==> src/rtl/seven_seg_pkg.sv <==
`default_nettype none
// +----------------------------------------------------------------------+
// | seven_seg_pkg: seven-segment pattern constants and FSM encoding       |
// | Revision: 1.0                                                         |
// +----------------------------------------------------------------------+
package seven_seg_pkg;

  // Segment order A..G maps to bits 6..0
  localparam logic [6:0] c_SEG_0     = 7'b1111110;
  localparam logic [6:0] c_SEG_1     = 7'b0110000;
  localparam logic [6:0] c_SEG_2     = 7'b1101101;
  localparam logic [6:0] c_SEG_3     = 7'b1111001;
  localparam logic [6:0] c_SEG_4     = 7'b0110011;
  localparam logic [6:0] c_SEG_5     = 7'b1011011;
  localparam logic [6:0] c_SEG_6     = 7'b1011111;
  localparam logic [6:0] c_SEG_7     = 7'b1110000;
  localparam logic [6:0] c_SEG_8     = 7'b1111111;
  localparam logic [6:0] c_SEG_9     = 7'b1110011;
  localparam logic [6:0] c_SEG_DASH  = 7'b0000001;
  localparam logic [6:0] c_SEG_BLANK = 7'b0000000;

  localparam logic [3:0] c_VAL_DASH    = 4'hA;
  localparam logic [3:0] c_VAL_INVALID = 4'hF;

  localparam logic [0:0] c_ST_SETTLE = 1'b0;
  localparam logic [0:0] c_ST_LOCKED = 1'b1;

endpackage
`default_nettype wire

==> src/rtl/seg_pattern_decode.sv <==
`default_nettype none
// +----------------------------------------------------------------------+
// | seg_pattern_decode: combinational segment pattern to value lookup     |
// | Revision: 1.0                                                         |
// +----------------------------------------------------------------------+
module seg_pattern_decode
  import seven_seg_pkg::*;
(
  input  logic [6:0] i_Pattern,
  output logic [3:0] o_Value,
  output logic       o_Dash,
  output logic       o_Blank,
  output logic       o_Invalid
);

  always_comb begin
    o_Value   = 4'h0;
    o_Dash    = 1'b0;
    o_Blank   = 1'b0;
    o_Invalid = 1'b0;
    case (i_Pattern)
      c_SEG_0:     o_Value = 4'd0;
      c_SEG_1:     o_Value = 4'd1;
      c_SEG_2:     o_Value = 4'd2;
      c_SEG_3:     o_Value = 4'd3;
      c_SEG_4:     o_Value = 4'd4;
      c_SEG_5:     o_Value = 4'd5;
      c_SEG_6:     o_Value = 4'd6;
      c_SEG_7:     o_Value = 4'd7;
      c_SEG_8:     o_Value = 4'd8;
      c_SEG_9:     o_Value = 4'd9;
      c_SEG_DASH: begin
        o_Value = c_VAL_DASH;
        o_Dash  = 1'b1;
      end
      c_SEG_BLANK: o_Blank = 1'b1;
      default: begin
        o_Value   = c_VAL_INVALID;
        o_Invalid = 1'b1;
      end
    endcase
  end

endmodule
`default_nettype wire

==> src/rtl/seven_seg_to_binary.sv <==
`default_nettype none
// +----------------------------------------------------------------------+
// | seven_seg_to_binary: debounced seven-segment pattern to binary value  |
// | Revision: 1.0                                                         |
// +----------------------------------------------------------------------+
module seven_seg_to_binary
  import seven_seg_pkg::*;
#(
  parameter int STABLE_CYCLES = 4
) (
  input  logic       i_Clk,
  input  logic       i_Rst,
  input  logic       i_Seg_A,
  input  logic       i_Seg_B,
  input  logic       i_Seg_C,
  input  logic       i_Seg_D,
  input  logic       i_Seg_E,
  input  logic       i_Seg_F,
  input  logic       i_Seg_G,
  output logic [3:0] o_Binary_Num,
  output logic       o_Valid,
  output logic       o_Dash,
  output logic       o_Blank,
  output logic       o_Invalid
);

  localparam int              CNT_W      = $clog2(STABLE_CYCLES) + 1;
  localparam logic [CNT_W-1:0] c_CNT_LAST = CNT_W'(STABLE_CYCLES - 1);

  logic [6:0]       w_pattern;
  logic [6:0]       r_Sample;
  logic [6:0]       w_sample_next;
  logic [CNT_W-1:0] r_count;
  logic [CNT_W-1:0] w_count_next;
  logic [0:0]       r_state;
  logic [0:0]       w_state_next;
  logic             w_commit;

  logic [3:0]       w_dec_value;
  logic             w_dec_dash;
  logic             w_dec_blank;
  logic             w_dec_invalid;

  logic [3:0]       r_num;
  logic             r_valid;
  logic             r_dash;
  logic             r_blank;
  logic             r_invalid;
  logic [3:0]       w_num_next;
  logic             w_valid_next;
  logic             w_dash_next;
  logic             w_blank_next;
  logic             w_invalid_next;

  assign w_pattern = {i_Seg_A, i_Seg_B, i_Seg_C, i_Seg_D, i_Seg_E, i_Seg_F, i_Seg_G};

  // Decode the held sample, which is what gets committed
  seg_pattern_decode u_decode (
    .i_Pattern (r_Sample),
    .o_Value   (w_dec_value),
    .o_Dash    (w_dec_dash),
    .o_Blank   (w_dec_blank),
    .o_Invalid (w_dec_invalid)
  );

  always_ff @(posedge i_Clk) begin
    if (i_Rst) begin
      r_state  <= c_ST_LOCKED;
      r_Sample <= c_SEG_BLANK;
      r_count  <= '0;
    end else begin
      r_state  <= w_state_next;
      r_Sample <= w_sample_next;
      r_count  <= w_count_next;
    end
  end

  // Any change restarts settling, even out of LOCKED
  always_comb begin
    w_state_next  = r_state;
    w_sample_next = r_Sample;
    w_count_next  = r_count;
    w_commit      = 1'b0;
    if (w_pattern != r_Sample) begin
      w_sample_next = w_pattern;
      w_count_next  = '0;
      w_state_next  = c_ST_SETTLE;
    end else if (r_state == c_ST_SETTLE) begin
      if (r_count == c_CNT_LAST) begin
        w_commit     = 1'b1;
        w_state_next = c_ST_LOCKED;
      end else begin
        w_count_next = r_count + CNT_W'(1);
      end
    end
  end

  always_comb begin
    w_num_next     = r_num;
    w_dash_next    = r_dash;
    w_blank_next   = r_blank;
    w_invalid_next = r_invalid;
    w_valid_next   = 1'b0;
    if (w_commit) begin
      w_num_next     = w_dec_value;
      w_dash_next    = w_dec_dash;
      w_blank_next   = w_dec_blank;
      w_invalid_next = w_dec_invalid;
      w_valid_next   = 1'b1;
    end
  end

  always_ff @(posedge i_Clk) begin
    if (i_Rst) begin
      r_num     <= 4'h0;
      r_valid   <= 1'b0;
      r_dash    <= 1'b0;
      r_blank   <= 1'b0;
      r_invalid <= 1'b0;
    end else begin
      r_num     <= w_num_next;
      r_valid   <= w_valid_next;
      r_dash    <= w_dash_next;
      r_blank   <= w_blank_next;
      r_invalid <= w_invalid_next;
    end
  end

  assign o_Binary_Num = r_num;
  assign o_Valid      = r_valid;
  assign o_Dash       = r_dash;
  assign o_Blank      = r_blank;
  assign o_Invalid    = r_invalid;

endmodule
`default_nettype wire

==> config.mk <==
export PLATFORM = asap7
export DESIGN_NAME = seven_seg_to_binary
export DESIGN_NICKNAME = d
export VERILOG_FILES = /design/src/rtl/seven_seg_pkg.sv /design/src/rtl/seg_pattern_decode.sv /design/src/rtl/seven_seg_to_binary.sv
export SDC_FILE = /design/constraint.sdc
export NUM_CORES = 1
export LEC_CHECK = 0
export BUFFER_PORTS_ARGS = -buffer_cell BUFx2_ASAP7_75t_R
export CORE_ASPECT_RATIO = 1.1
export CORE_MARGIN = 0.75
export CORE_UTILIZATION = 45
export CORNER = WC
export CTS_BUF_LIST = BUFx8_ASAP7_75t_R
export CTS_CLUSTER_DIAMETER = 40
export CTS_CLUSTER_SIZE = 20
export DETAILED_ROUTE_END_ITERATION = 12
export GPL_ROUTABILITY_DRIVEN = 0
export PLACE_DENSITY = 0.68
export SETUP_SLACK_MARGIN = 20.0
export SYNTH_ARGS = -nofsm -noshare
export SYNTH_HDL_FRONTEND = slang
export SYNTH_SLANG_ARGS = --single-unit
==> constraint.sdc <==
# times in ps, capacitances in fF
create_clock -name i_Clk -period 880 [get_ports i_Clk]
set_input_delay 132 -clock i_Clk [delete_from_list [all_inputs] [get_ports i_Clk]]
set_output_delay 132 -clock i_Clk [all_outputs]
set_load 2 [all_outputs]
==> results of run 1 <==
[metrics by stage]
stage	util [%]	cell area (sq um)	setup WS (ps)
global placement	49.7	17.7	456
CTS	51.4	18.3	459
finish	51.4	18.3	459
global route	51.4	18.3	440
detailed placement	49.7	17.7	453
floorplan	-	16.4	461
[flip-flops by register name, summed over array words and instances, names as in the netlist]
register	count
o_Binary_Num	4
r_count	3
o_Invalid	1
o_Blank	1
r_Sample	7
r_state	1
o_Valid	1
o_Dash	1
[cell families after synthesis]
logic type / Yosys count
buffers and inverters: 27
XOR/XNOR: 8
AO/OA/AOI/OAI: 23
AND/OR/NAND/NOR: 51
flip-flops: 19
[cells in the final DEF (no fill, tap or decap), drive strengths merged]
| cell type | n |
|---|---|
| AND2 | 11 |
| AND3 | 10 |
| AND4 | 9 |
| AND5 | 2 |
| AO21 | 4 |
| AO221 | 1 |
| AO32 | 1 |
| AOI21 | 2 |
| BUF | 19 |
| DFFHQN | 19 |
| INV | 19 |
| NAND2 | 4 |
| NOR2 | 7 |
| OA21 | 7 |
| OA211 | 3 |
| OAI21 | 5 |
| OR2 | 2 |
| OR3 | 3 |
| OR4 | 3 |
| XOR2 | 8 |
[per-layer routing]
metal	wire, microns	GRT usage, %	vias to the layer above
M7	0	0	-
M6	0	0	0
M5	6	2.63	0
M4	20	1.67	7
M3	124	12.4	51
M2	93	11.2	543
M1	-	-	444
[path summary, 6_finish.rpt]
kind                           startpoint  depth (start not counted)  slack (ps)                           end
max              r_Sample[3]$_SDFFE_PP0P_                          6         459        o_Invalid$_SDFFE_PP0P_
min          o_Binary_Num[0]$_SDFFE_PP0P_                          2         101  o_Binary_Num[0]$_SDFFE_PP0P_
max reg2reg      r_Sample[3]$_SDFFE_PP0P_                          6         459        o_Invalid$_SDFFE_PP0P_
min reg2reg  o_Binary_Num[0]$_SDFFE_PP0P_                          2         101  o_Binary_Num[0]$_SDFFE_PP0P_
[power breakdown]
part | total [mW] | switching, mW | internal, mW
Sequential | 0.0217 | 0.00119 | 0.0204
Clock | 0.0159 | 0.00660 | 0.00930
Combinational | 0.00459 | 0.00195 | 0.00246
[area by class of cell]
class	count	area share [%]
clock buffers	3	2.88
clock inverters	1	0.319
inverters	18	4.31
multi-input cells	82	48.4
flip-flops and latches	19	30.4
well taps	46	7.35
repair buffers	16	6.39
[critical path, stage by stage (launching register included)]
cell,delay (ps)
DFFHQNx1,135
INVx1,42
AND4x1,36
OR3x1,55
OR4x1,57
OAI21x1,31
OA211x2,46
==> results.py, run 1 <==
metrics = {
    "synth": {
        "ys_warn_count": 1,
        "synth_xor_area_share_pct": 8.45,
        "synth_seq_area_share_pct": 33.8,
        "synthAdderAreaFrac_pct": 0,
        "syn_nets": 137,
        "synth-compound-area-share_pct": 15.2,
        "synth_cells": 128,
        "syn_area_sq_um": 16.4,
        "ys_seq_elements": 19,
        "yosys.area_share.simple_pct": 30.2,
        "yosysUniqueCellTypes": 27,
        "synth_top_area_share_pct": 33.8,
        "avgSynthCellArea_sq_um": 0.128,
        "synthArstFlopShare_pct": 0,
        "synth_ff_type": "DFFHQNx1",
        "yosysMostFrequentCell": "DFFHQNx1",
        "synth_common_cells": "19 x DFFHQNx1, 18 x INVx1, 11 x AND2x2",
        "synth_comb_area_leader": "simple AND/OR/NAND/NOR gates",
        "yosysTopAreaCell": "DFFHQNx1",
        "synth.top_cells.by_area": "DFFHQNx1 34%, XOR2x1 7.5%, AND2x2 5.9%",
    },
    "worst_setup_path": {
        "cp-end-kind": "flop",
        "critical_path_required_ps": 927,
        "critPathKind": "flop to flop",
        "path_max_fanout": 11,
        "cp_data_arrival_time_ps": 468,
        "critPathLaunchType": "flop",
    },
    "timing": {
        "clock.fmax_mhz": 2370,
        "rsz0062_at_grt": "false",
        "finalSetupViolations": 0,
        "period_share_pct": 47.9,
        "slew_headroom_pct": 55.3,
        "fin_setup_tns_ps": 0,
        "period_minus_slack_ps": 421,
        "clock_skew_ps": 2.08,
        "hold_viol": 0,
        "drv_slew": 0,
        "hold_ws_ps": 101,
        "tightest_slew_ps": 143,
    },
    "pwr": {
        "p_leak_nw": 233,
        "power_mw": 0.0422,
        "vdd_ir_drop_max_uv": 1490,
        "power_density_nw_per_um2": 2310,
    },
    "finish": {
        "syn2layout_area_growth_pct": 11.4,
        "multi_input_area_sq_um": 8.84,
        "final_nets": 149,
        "nFillCells": 184,
        "finalNonFillerCells": 185,
        "seqCellArea_sq_um": 5.54,
        "antenna_cells": 0,
        "drive_gt1_share_pct": 35.3,
    },
    "global_routing": {
        "grt_pass1_wl_microns": 395,
        "grt_overflow_total": 0,
        "track_usage_pct": 5.75,
        "grt_max_degree": 12,
        "grt_pass1_vias": 971,
    },
    "floorplan": {
        "dieArea_sq_um": 56.8,
        "io_pins": 17,
        "die_w_microns": 7.25,
        "rows": 23,
        "coreArea_sq_um": 35.5,
        "initial_core_util_pct": 46.1,
        "chipHeight_microns": 7.83,
    },
    "detailed_routing": {
        "dr.pass1.iters": 4,
        "vias_per_cell": 5.65,
        "drtIter0Drc": 15,
        "wl_per_cell_microns": 1.32,
        "ant_nets": 0,
        "num_vias": 1045,
        "wl_microns": 245,
        "drc_errors": 0,
    },
    "placement": {
        "placedCellCount": 181,
        "port_buffers": 16,
        "place.detailed.hpwl_microns": 203,
    },
    "clock_network": {
        "ctsResizeCount": 0,
        "htree_levels": 1,
        "post-cts-setup-buffer-count": 0,
        "hold_buffers": 0,
        "numClockSinks": 19,
        "clkTransAtPathRegs_ps": 22,
        "clk_latency_ps": 63,
        "numCtsBuffers": 3,
        "root_buffer": "BUFx8",
        "clk_path_buf_depth": 2,
        "tritoncts": "done",
    },
    "job": {
        "maxCapViolCount": 0,
    },
    "status": {
        "status": "finished, final reports clean",
    },
    "worst_hold_path": {
        "min_path_type": "flop to flop",
    },
}
Power figures use the tool's default switching activity.
==> run 2: changes to the inputs <==
--- a/config.mk
+++ b/config.mk
@@ -15,7 +15,7 @@
 export CTS_CLUSTER_SIZE = 20
 export DETAILED_ROUTE_END_ITERATION = 12
 export GPL_ROUTABILITY_DRIVEN = 0
-export PLACE_DENSITY = 0.68
+export PLACE_DENSITY = 0.71
 export SETUP_SLACK_MARGIN = 20.0
 export SYNTH_ARGS = -nofsm -noshare
 export SYNTH_HDL_FRONTEND = slang
==> constraint.sdc (replaced) <==
# times in ps, capacitances in fF
create_clock -name i_Clk -period 360 [get_ports i_Clk]
set_input_delay 54 -clock i_Clk [delete_from_list [all_inputs] [get_ports i_Clk]]
set_output_delay 54 -clock i_Clk [all_outputs]
set_load 2 [all_outputs]
==> run 2 against run 1 <==
The flow now finishes with violations (negative setup slack). Clock skew rose by 0.40 ps. Clock-buffer cell count did not move. Critical path depth is the same. Critical path type unchanged. Largest cell class unchanged. Largest power group unchanged.
==> results.py, run 2 (synthesis gave the netlist of run 1 again) <==
metrics = {
    "status": {
        "status": "finished, violations left",
        "violations": "negative setup slack",
    },
    "detailed_routing": {
        "vias_per_cell": 5.29,
        "wl_microns": 276,
        "ant_nets": 0,
        "drtIter0Drc": 16,
        "m2Wirelength_microns": 96,
        "wl_per_cell_microns": 1.26,
        "dr_wl_m4_microns": 18,
        "routed-wl-m3_microns": 153,
        "drc_errors": 0,
        "dr.pass1.iters": 2,
        "num_vias": 1159,
    },
    "pwr": {
        "p_leak_nw": 305,
        "vdd_ir_drop_max_uv": 4530,
        "power_density_nw_per_um2": 5010,
    },
    "timing": {
        "tightest_slew_ps": 96.1,
        "setup_ws_ps": -22.6,
        "slew_headroom_pct": 70.0,
        "hold_ws_ps": 25.6,
        "finalSetupViolations": 7,
        "clock.fmax_mhz": 2610,
        "drv_slew": 0,
        "rsz0062_at_grt": "true",
        "period_share_pct": 106,
        "clock_skew_ps": 2.48,
        "period_minus_slack_ps": 383,
        "hold_viol": 0,
    },
    "clock_network": {
        "hold_buffers": 0,
        "tritoncts": "done",
        "htree_levels": 1,
        "clk_path_buf_depth": 2,
        "clk_latency_ps": 63,
        "numCtsBuffers": 3,
        "clkTransAtPathRegs_ps": 22,
        "root_buffer": "BUFx8",
        "numClockSinks": 19,
    },
    "finish": {
        "finalNonFillerCells": 219,
        "fin_util_pct": 60.4,
        "multi_input_area_sq_um": 9.14,
        "layout_commonest_cell": "BUFx2",
        "drive_gt1_share_pct": 50.3,
        "syn2layout_area_growth_pct": 31.0,
        "nFillCells": 182,
        "mostFrequentLayoutCells": "37 x BUFx2, 19 x DFFHQNx1, 18 x INVx1",
        "antenna_cells": 0,
        "final_nets": 183,
        "seqCellArea_sq_um": 5.54,
        "regMostFlops": "r_Sample",
        "largest_reg_flops": 7,
    },
    "floorplan": {
        "coreArea_sq_um": 35.5,
        "io_pins": 17,
        "initial_core_util_pct": 46.1,
        "dieArea_sq_um": 56.8,
        "rows": 23,
        "die_w_microns": 7.25,
        "chipHeight_microns": 7.83,
    },
    "global_routing": {
        "grt_pass1_vias": 1196,
        "grt_pass1_wl_microns": 483,
        "grt_busiest_layer": "M3",
        "grt_use_m4_pct": 1.97,
        "grt_overflow_total": 0,
        "grt_max_degree": 12,
        "grt_util_m2_pct": 12.2,
        "grt_util_m3_pct": 16.2,
        "track_usage_pct": 6.88,
    },
    "worst_setup_path": {
        "critPathKind": "flop to flop",
        "cp_data_arrival_time_ps": 428,
        "cp-end-kind": "flop",
        "critical_path_required_ps": 405,
        "path_max_fanout": 5,
        "critPathLaunchType": "flop",
    },
    "placement": {
        "place.detailed.hpwl_microns": 223,
        "port_buffers": 16,
        "placedCellCount": 209,
    },
    "job": {
        "maxCapViolCount": 0,
    },
    "worst_hold_path": {
        "min_path_type": "input pin to flop",
    },
}
[run 2: changes by cell type in the layout (fill, tap and decap cells not counted), moves of 2 or more]
cell / before / now
BUFx2: 16 / 37
BUFx6f: 0 / 4
BUFx3: 0 / 9
NAND2x2: 0 / 2
AND3x1: 9 / 7
NAND2x1: 4 / 2
[run 2: final timing paths]
kind	startpoint	endpoint	slack, ps	cells past startpoint
setup / recovery	r_Sample[0]$_SDFFE_PP0P_	o_Invalid$_SDFFE_PP0P_	-23	6
hold / removal	i_Rst	o_Binary_Num[3]$_SDFFE_PP0P_	26	2
setup reg to reg	r_Sample[0]$_SDFFE_PP0P_	o_Invalid$_SDFFE_PP0P_	-23	6
hold reg to reg	o_Binary_Num[2]$_SDFFE_PP0P_	o_Binary_Num[2]$_SDFFE_PP0P_	100	2
[run 2: metal layers]
| layer | share of wire, % | vias to the layer above |
|---|---|---|
| M6 | 0 | 0 |
| M3 | 55 | 49 |
| M4 | 6.5 | 9 |
| M5 | 2.5 | 0 |
| M1 | - | 510 |
| M7 | 0 | - |
| M2 | 35 | 591 |
[run 2: power by group]
part           switching (mW)  internal, mW  leakage [nW]
combinational         0.00763       0.00959           244
sequential            0.00132        0.0499          50.8
clock                  0.0161        0.0227          10.6
total                  0.0250        0.0822           305
[run 2: critical path: stages (launching register included)]
cell	delay, ps
DFFHQNx1	114
NOR2x2	32
AND5x1	39
OR3x1	49
OR4x1	57
OAI21x1	30
OA211x2	43
[run 2: layout make-up]
class,instances,share of cell area (%)
multi-input cells,82,42.6
flip-flops and latches,19,25.8
repair buffers,50,19.0
well taps,46,6.25
inverters,18,3.67
clock buffers,3,2.45
clock inverters,1,0.272
[run 2: stage by stage]
stage               TNS (ps)  setup WS [ps]  power [mW]  instance area, sq um
floorplan               -148          -52.6      0.0643                  16.5
global placement        -176          -27.5      0.0680                  19.9
detailed placement      -213          -31.4      0.0683                  19.9
CTS                     -115          -24.0       0.107                  21.0
global route            -204          -37.9       0.111                  21.5
finish                  -105          -22.6       0.108                  21.5
[run 2: what timing repair did]
item | CTS | global route
cloned | 0 | 0
setup buffers | 3 | 3
resized for setup | 7 | 3
setup endpoints to repair | 11 | 11
pin swaps | 7 | 7
==> run 3: changes to the inputs <==
--- a/config.mk
+++ b/config.mk
@@ -16,6 +16,7 @@
 export DETAILED_ROUTE_END_ITERATION = 12
 export GPL_ROUTABILITY_DRIVEN = 0
 export PLACE_DENSITY = 0.71
+export REMOVE_ABC_BUFFERS = 1
 export SETUP_SLACK_MARGIN = 20.0
 export SYNTH_ARGS = -nofsm -noshare
 export SYNTH_HDL_FRONTEND = slang
==> run 3 against run 2 <==
The flow still finishes with violations (negative setup slack). Clock-buffer cell count unchanged. First-iteration DRC count down 75%. Via count decreased by 2.8%. Largest cell class unchanged. Highest routed layer unchanged.
==> results.py, run 3 (synthesis gave the netlist of run 1 again) <==
metrics = {
    "global_routing": {
        "grt_pass1_wl_microns": 437,
        "grt_pass1_vias": 1144,
        "grt_overflow_total": 0,
        "grt_max_degree": 11,
        "track_usage_pct": 6.03,
    },
    "detailed_routing": {
        "num_vias": 1126,
        "wl_microns": 255,
        "drtIter0Drc": 4,
        "wl_per_cell_microns": 1.19,
        "ant_nets": 0,
        "drc_errors": 0,
        "dr.pass1.iters": 2,
        "vias_per_cell": 5.24,
    },
    "finish": {
        "drive_gt1_share_pct": 49.1,
        "syn2layout_area_growth_pct": 27.1,
        "regMostFlops": "r_Sample",
        "final_nets": 179,
        "stdcell_area_sq_um": 20.8,
        "largest_reg_flops": 7,
        "fin_util_pct": 58.6,
        "mostFrequentLayoutCells": "38 x BUFx2, 18 x INVx1, 18 x DFFHQNx1",
        "antenna_cells": 0,
        "layout_commonest_cell": "BUFx2",
    },
    "timing": {
        "rsz0062_at_grt": "true",
        "setup_ws_ps": -25.3,
        "finalSetupViolations": 9,
        "clock_skew_ps": 2.35,
        "clock.fmax_mhz": 2600,
        "slew_headroom_pct": 71.0,
        "period_share_pct": 107,
        "tightest_slew_ps": 92.9,
        "drv_slew": 0,
        "hold_viol": 0,
        "hold_ws_ps": 24.9,
        "period_minus_slack_ps": 385,
    },
    "pwr": {
        "internal_power_mw": 0.0813,
        "power.switching_mw": 0.0240,
        "switching_share_pct": 22.7,
        "combPwrFrac_pct": 14.8,
        "vdd_ir_drop_max_uv": 4280,
        "power_density_nw_per_um2": 5070,
        "power_mw": 0.106,
        "clockPowerShare_pct": 36.1,
        "power_frac_seq_pct": 49.1,
        "p_leak_nw": 291,
    },
    "clock_network": {
        "clk_latency_ps": 63,
        "root_buffer": "BUFx8",
        "clk_path_buf_depth": 2,
        "numCtsBuffers": 3,
        "numClockSinks": 19,
        "clkTransAtPathRegs_ps": 22,
        "tritoncts": "done",
        "htree_levels": 1,
    },
    "job": {
        "maxCapViolCount": 0,
    },
    "worst_setup_path": {
        "cp-end-kind": "flop",
        "slowest_delay_ps": 120,
        "crit_chain": "AND4x2 > AND3x1 > OR3x1 > OR4x1 > OAI21x1 > OA211x2",
        "critPathLaunchType": "flop",
        "critPathKind": "flop to flop",
        "critical_path_required_ps": 405,
        "cp_data_arrival_time_ps": 430,
        "crit_slowest_cell": "DFFHQNx2",
        "path_max_fanout": 8,
    },
    "floorplan": {
        "initial_core_util_pct": 46.1,
        "dieArea_sq_um": 56.8,
        "io_pins": 17,
        "chipHeight_microns": 7.83,
        "die_w_microns": 7.25,
        "coreArea_sq_um": 35.5,
        "rows": 23,
    },
    "worst_hold_path": {
        "min_path_type": "input pin to flop",
    },
    "status": {
        "violations": "negative setup slack",
        "status": "finished, violations left",
    },
    "placement": {
        "dp_slack_ps": -38.7,
        "place.detailed.hpwl_microns": 211,
        "port_buffers": 16,
        "dpl-instance-area_sq_um": 19.6,
    },
}
==> run 3: repair_timing <==
action / 4_1_cts / 5_1_grt
gates cloned: 0 / 0
endpoints found under the setup margin: 11 / 11
resized for setup: 8 / 5
endpoints found under the hold margin: 0 / 0
hold buffers: 0 / 0
pin swaps: 8 / 4
setup buffers: 3 / 2
==> run 3: routing by layer <==
metal / GRT usage [%] / routed length (microns) / vias to the layer above
M1: - / - / 504
M2: 12.2 / 97 / 570
M3: 13.4 / 135 / 47
M4: 1.52 / 19 / 5
M5: 1.91 / 3 / 0
M6: 0 / 0 / 0
M7: 0 / 0 / -
==> run 3: power groups by stage <==
stage                     combinational [mW]  clock, mW  sequential, mW
after floorplan                      0.00818          0          0.0541
after global placement                0.0143          0          0.0534
after detailed placement              0.0145          0          0.0535
after CTS                             0.0153     0.0387          0.0519
after global routing                  0.0164     0.0403          0.0520
final                                 0.0156     0.0381          0.0518
==> run 3: through the flow <==
stage / setup TNS (ps) / std cells
6_report: -122 / 215
5_1_grt: -234 / 215
4_1_cts: -130 / 213
3_5_place_dp: -218 / 206
3_3_place_gp: -181 / 206
2_1_floorplan: -186 / 119
==> run 3: path summary, 6_finish.rpt <==
check | endpoint | depth (start not counted) | slack, ps | from
setup / recovery | o_Invalid$_SDFFE_PP0P_ | 6 | -25 | r_Sample[3]$_SDFFE_PP0P_
hold / removal | o_Binary_Num[3]$_SDFFE_PP0P_ | 2 | 25 | i_Rst
setup reg to reg | o_Invalid$_SDFFE_PP0P_ | 6 | -25 | r_Sample[3]$_SDFFE_PP0P_
hold reg to reg | o_Binary_Num[2]$_SDFFE_PP0P_ | 2 | 100 | o_Binary_Num[2]$_SDFFE_PP0P_
==> run 3: cell type report <==
cell class | count | area [sq um]
clock buffer | 3 | 0.525
fill | 201 | 14.7
timing repair buffer | 46 | 3.59
clock inverter | 1 | 0.0437
inverter | 18 | 0.802
sequential | 19 | 5.55
tap | 46 | 1.34
multi-input combinational | 82 | 8.98
==> run 3: critical path, delay by kind of cell, from the launching register on <==
family          cells  cell delay, ps
compound gates      2              76
simple gates        4             171
flops               1             120
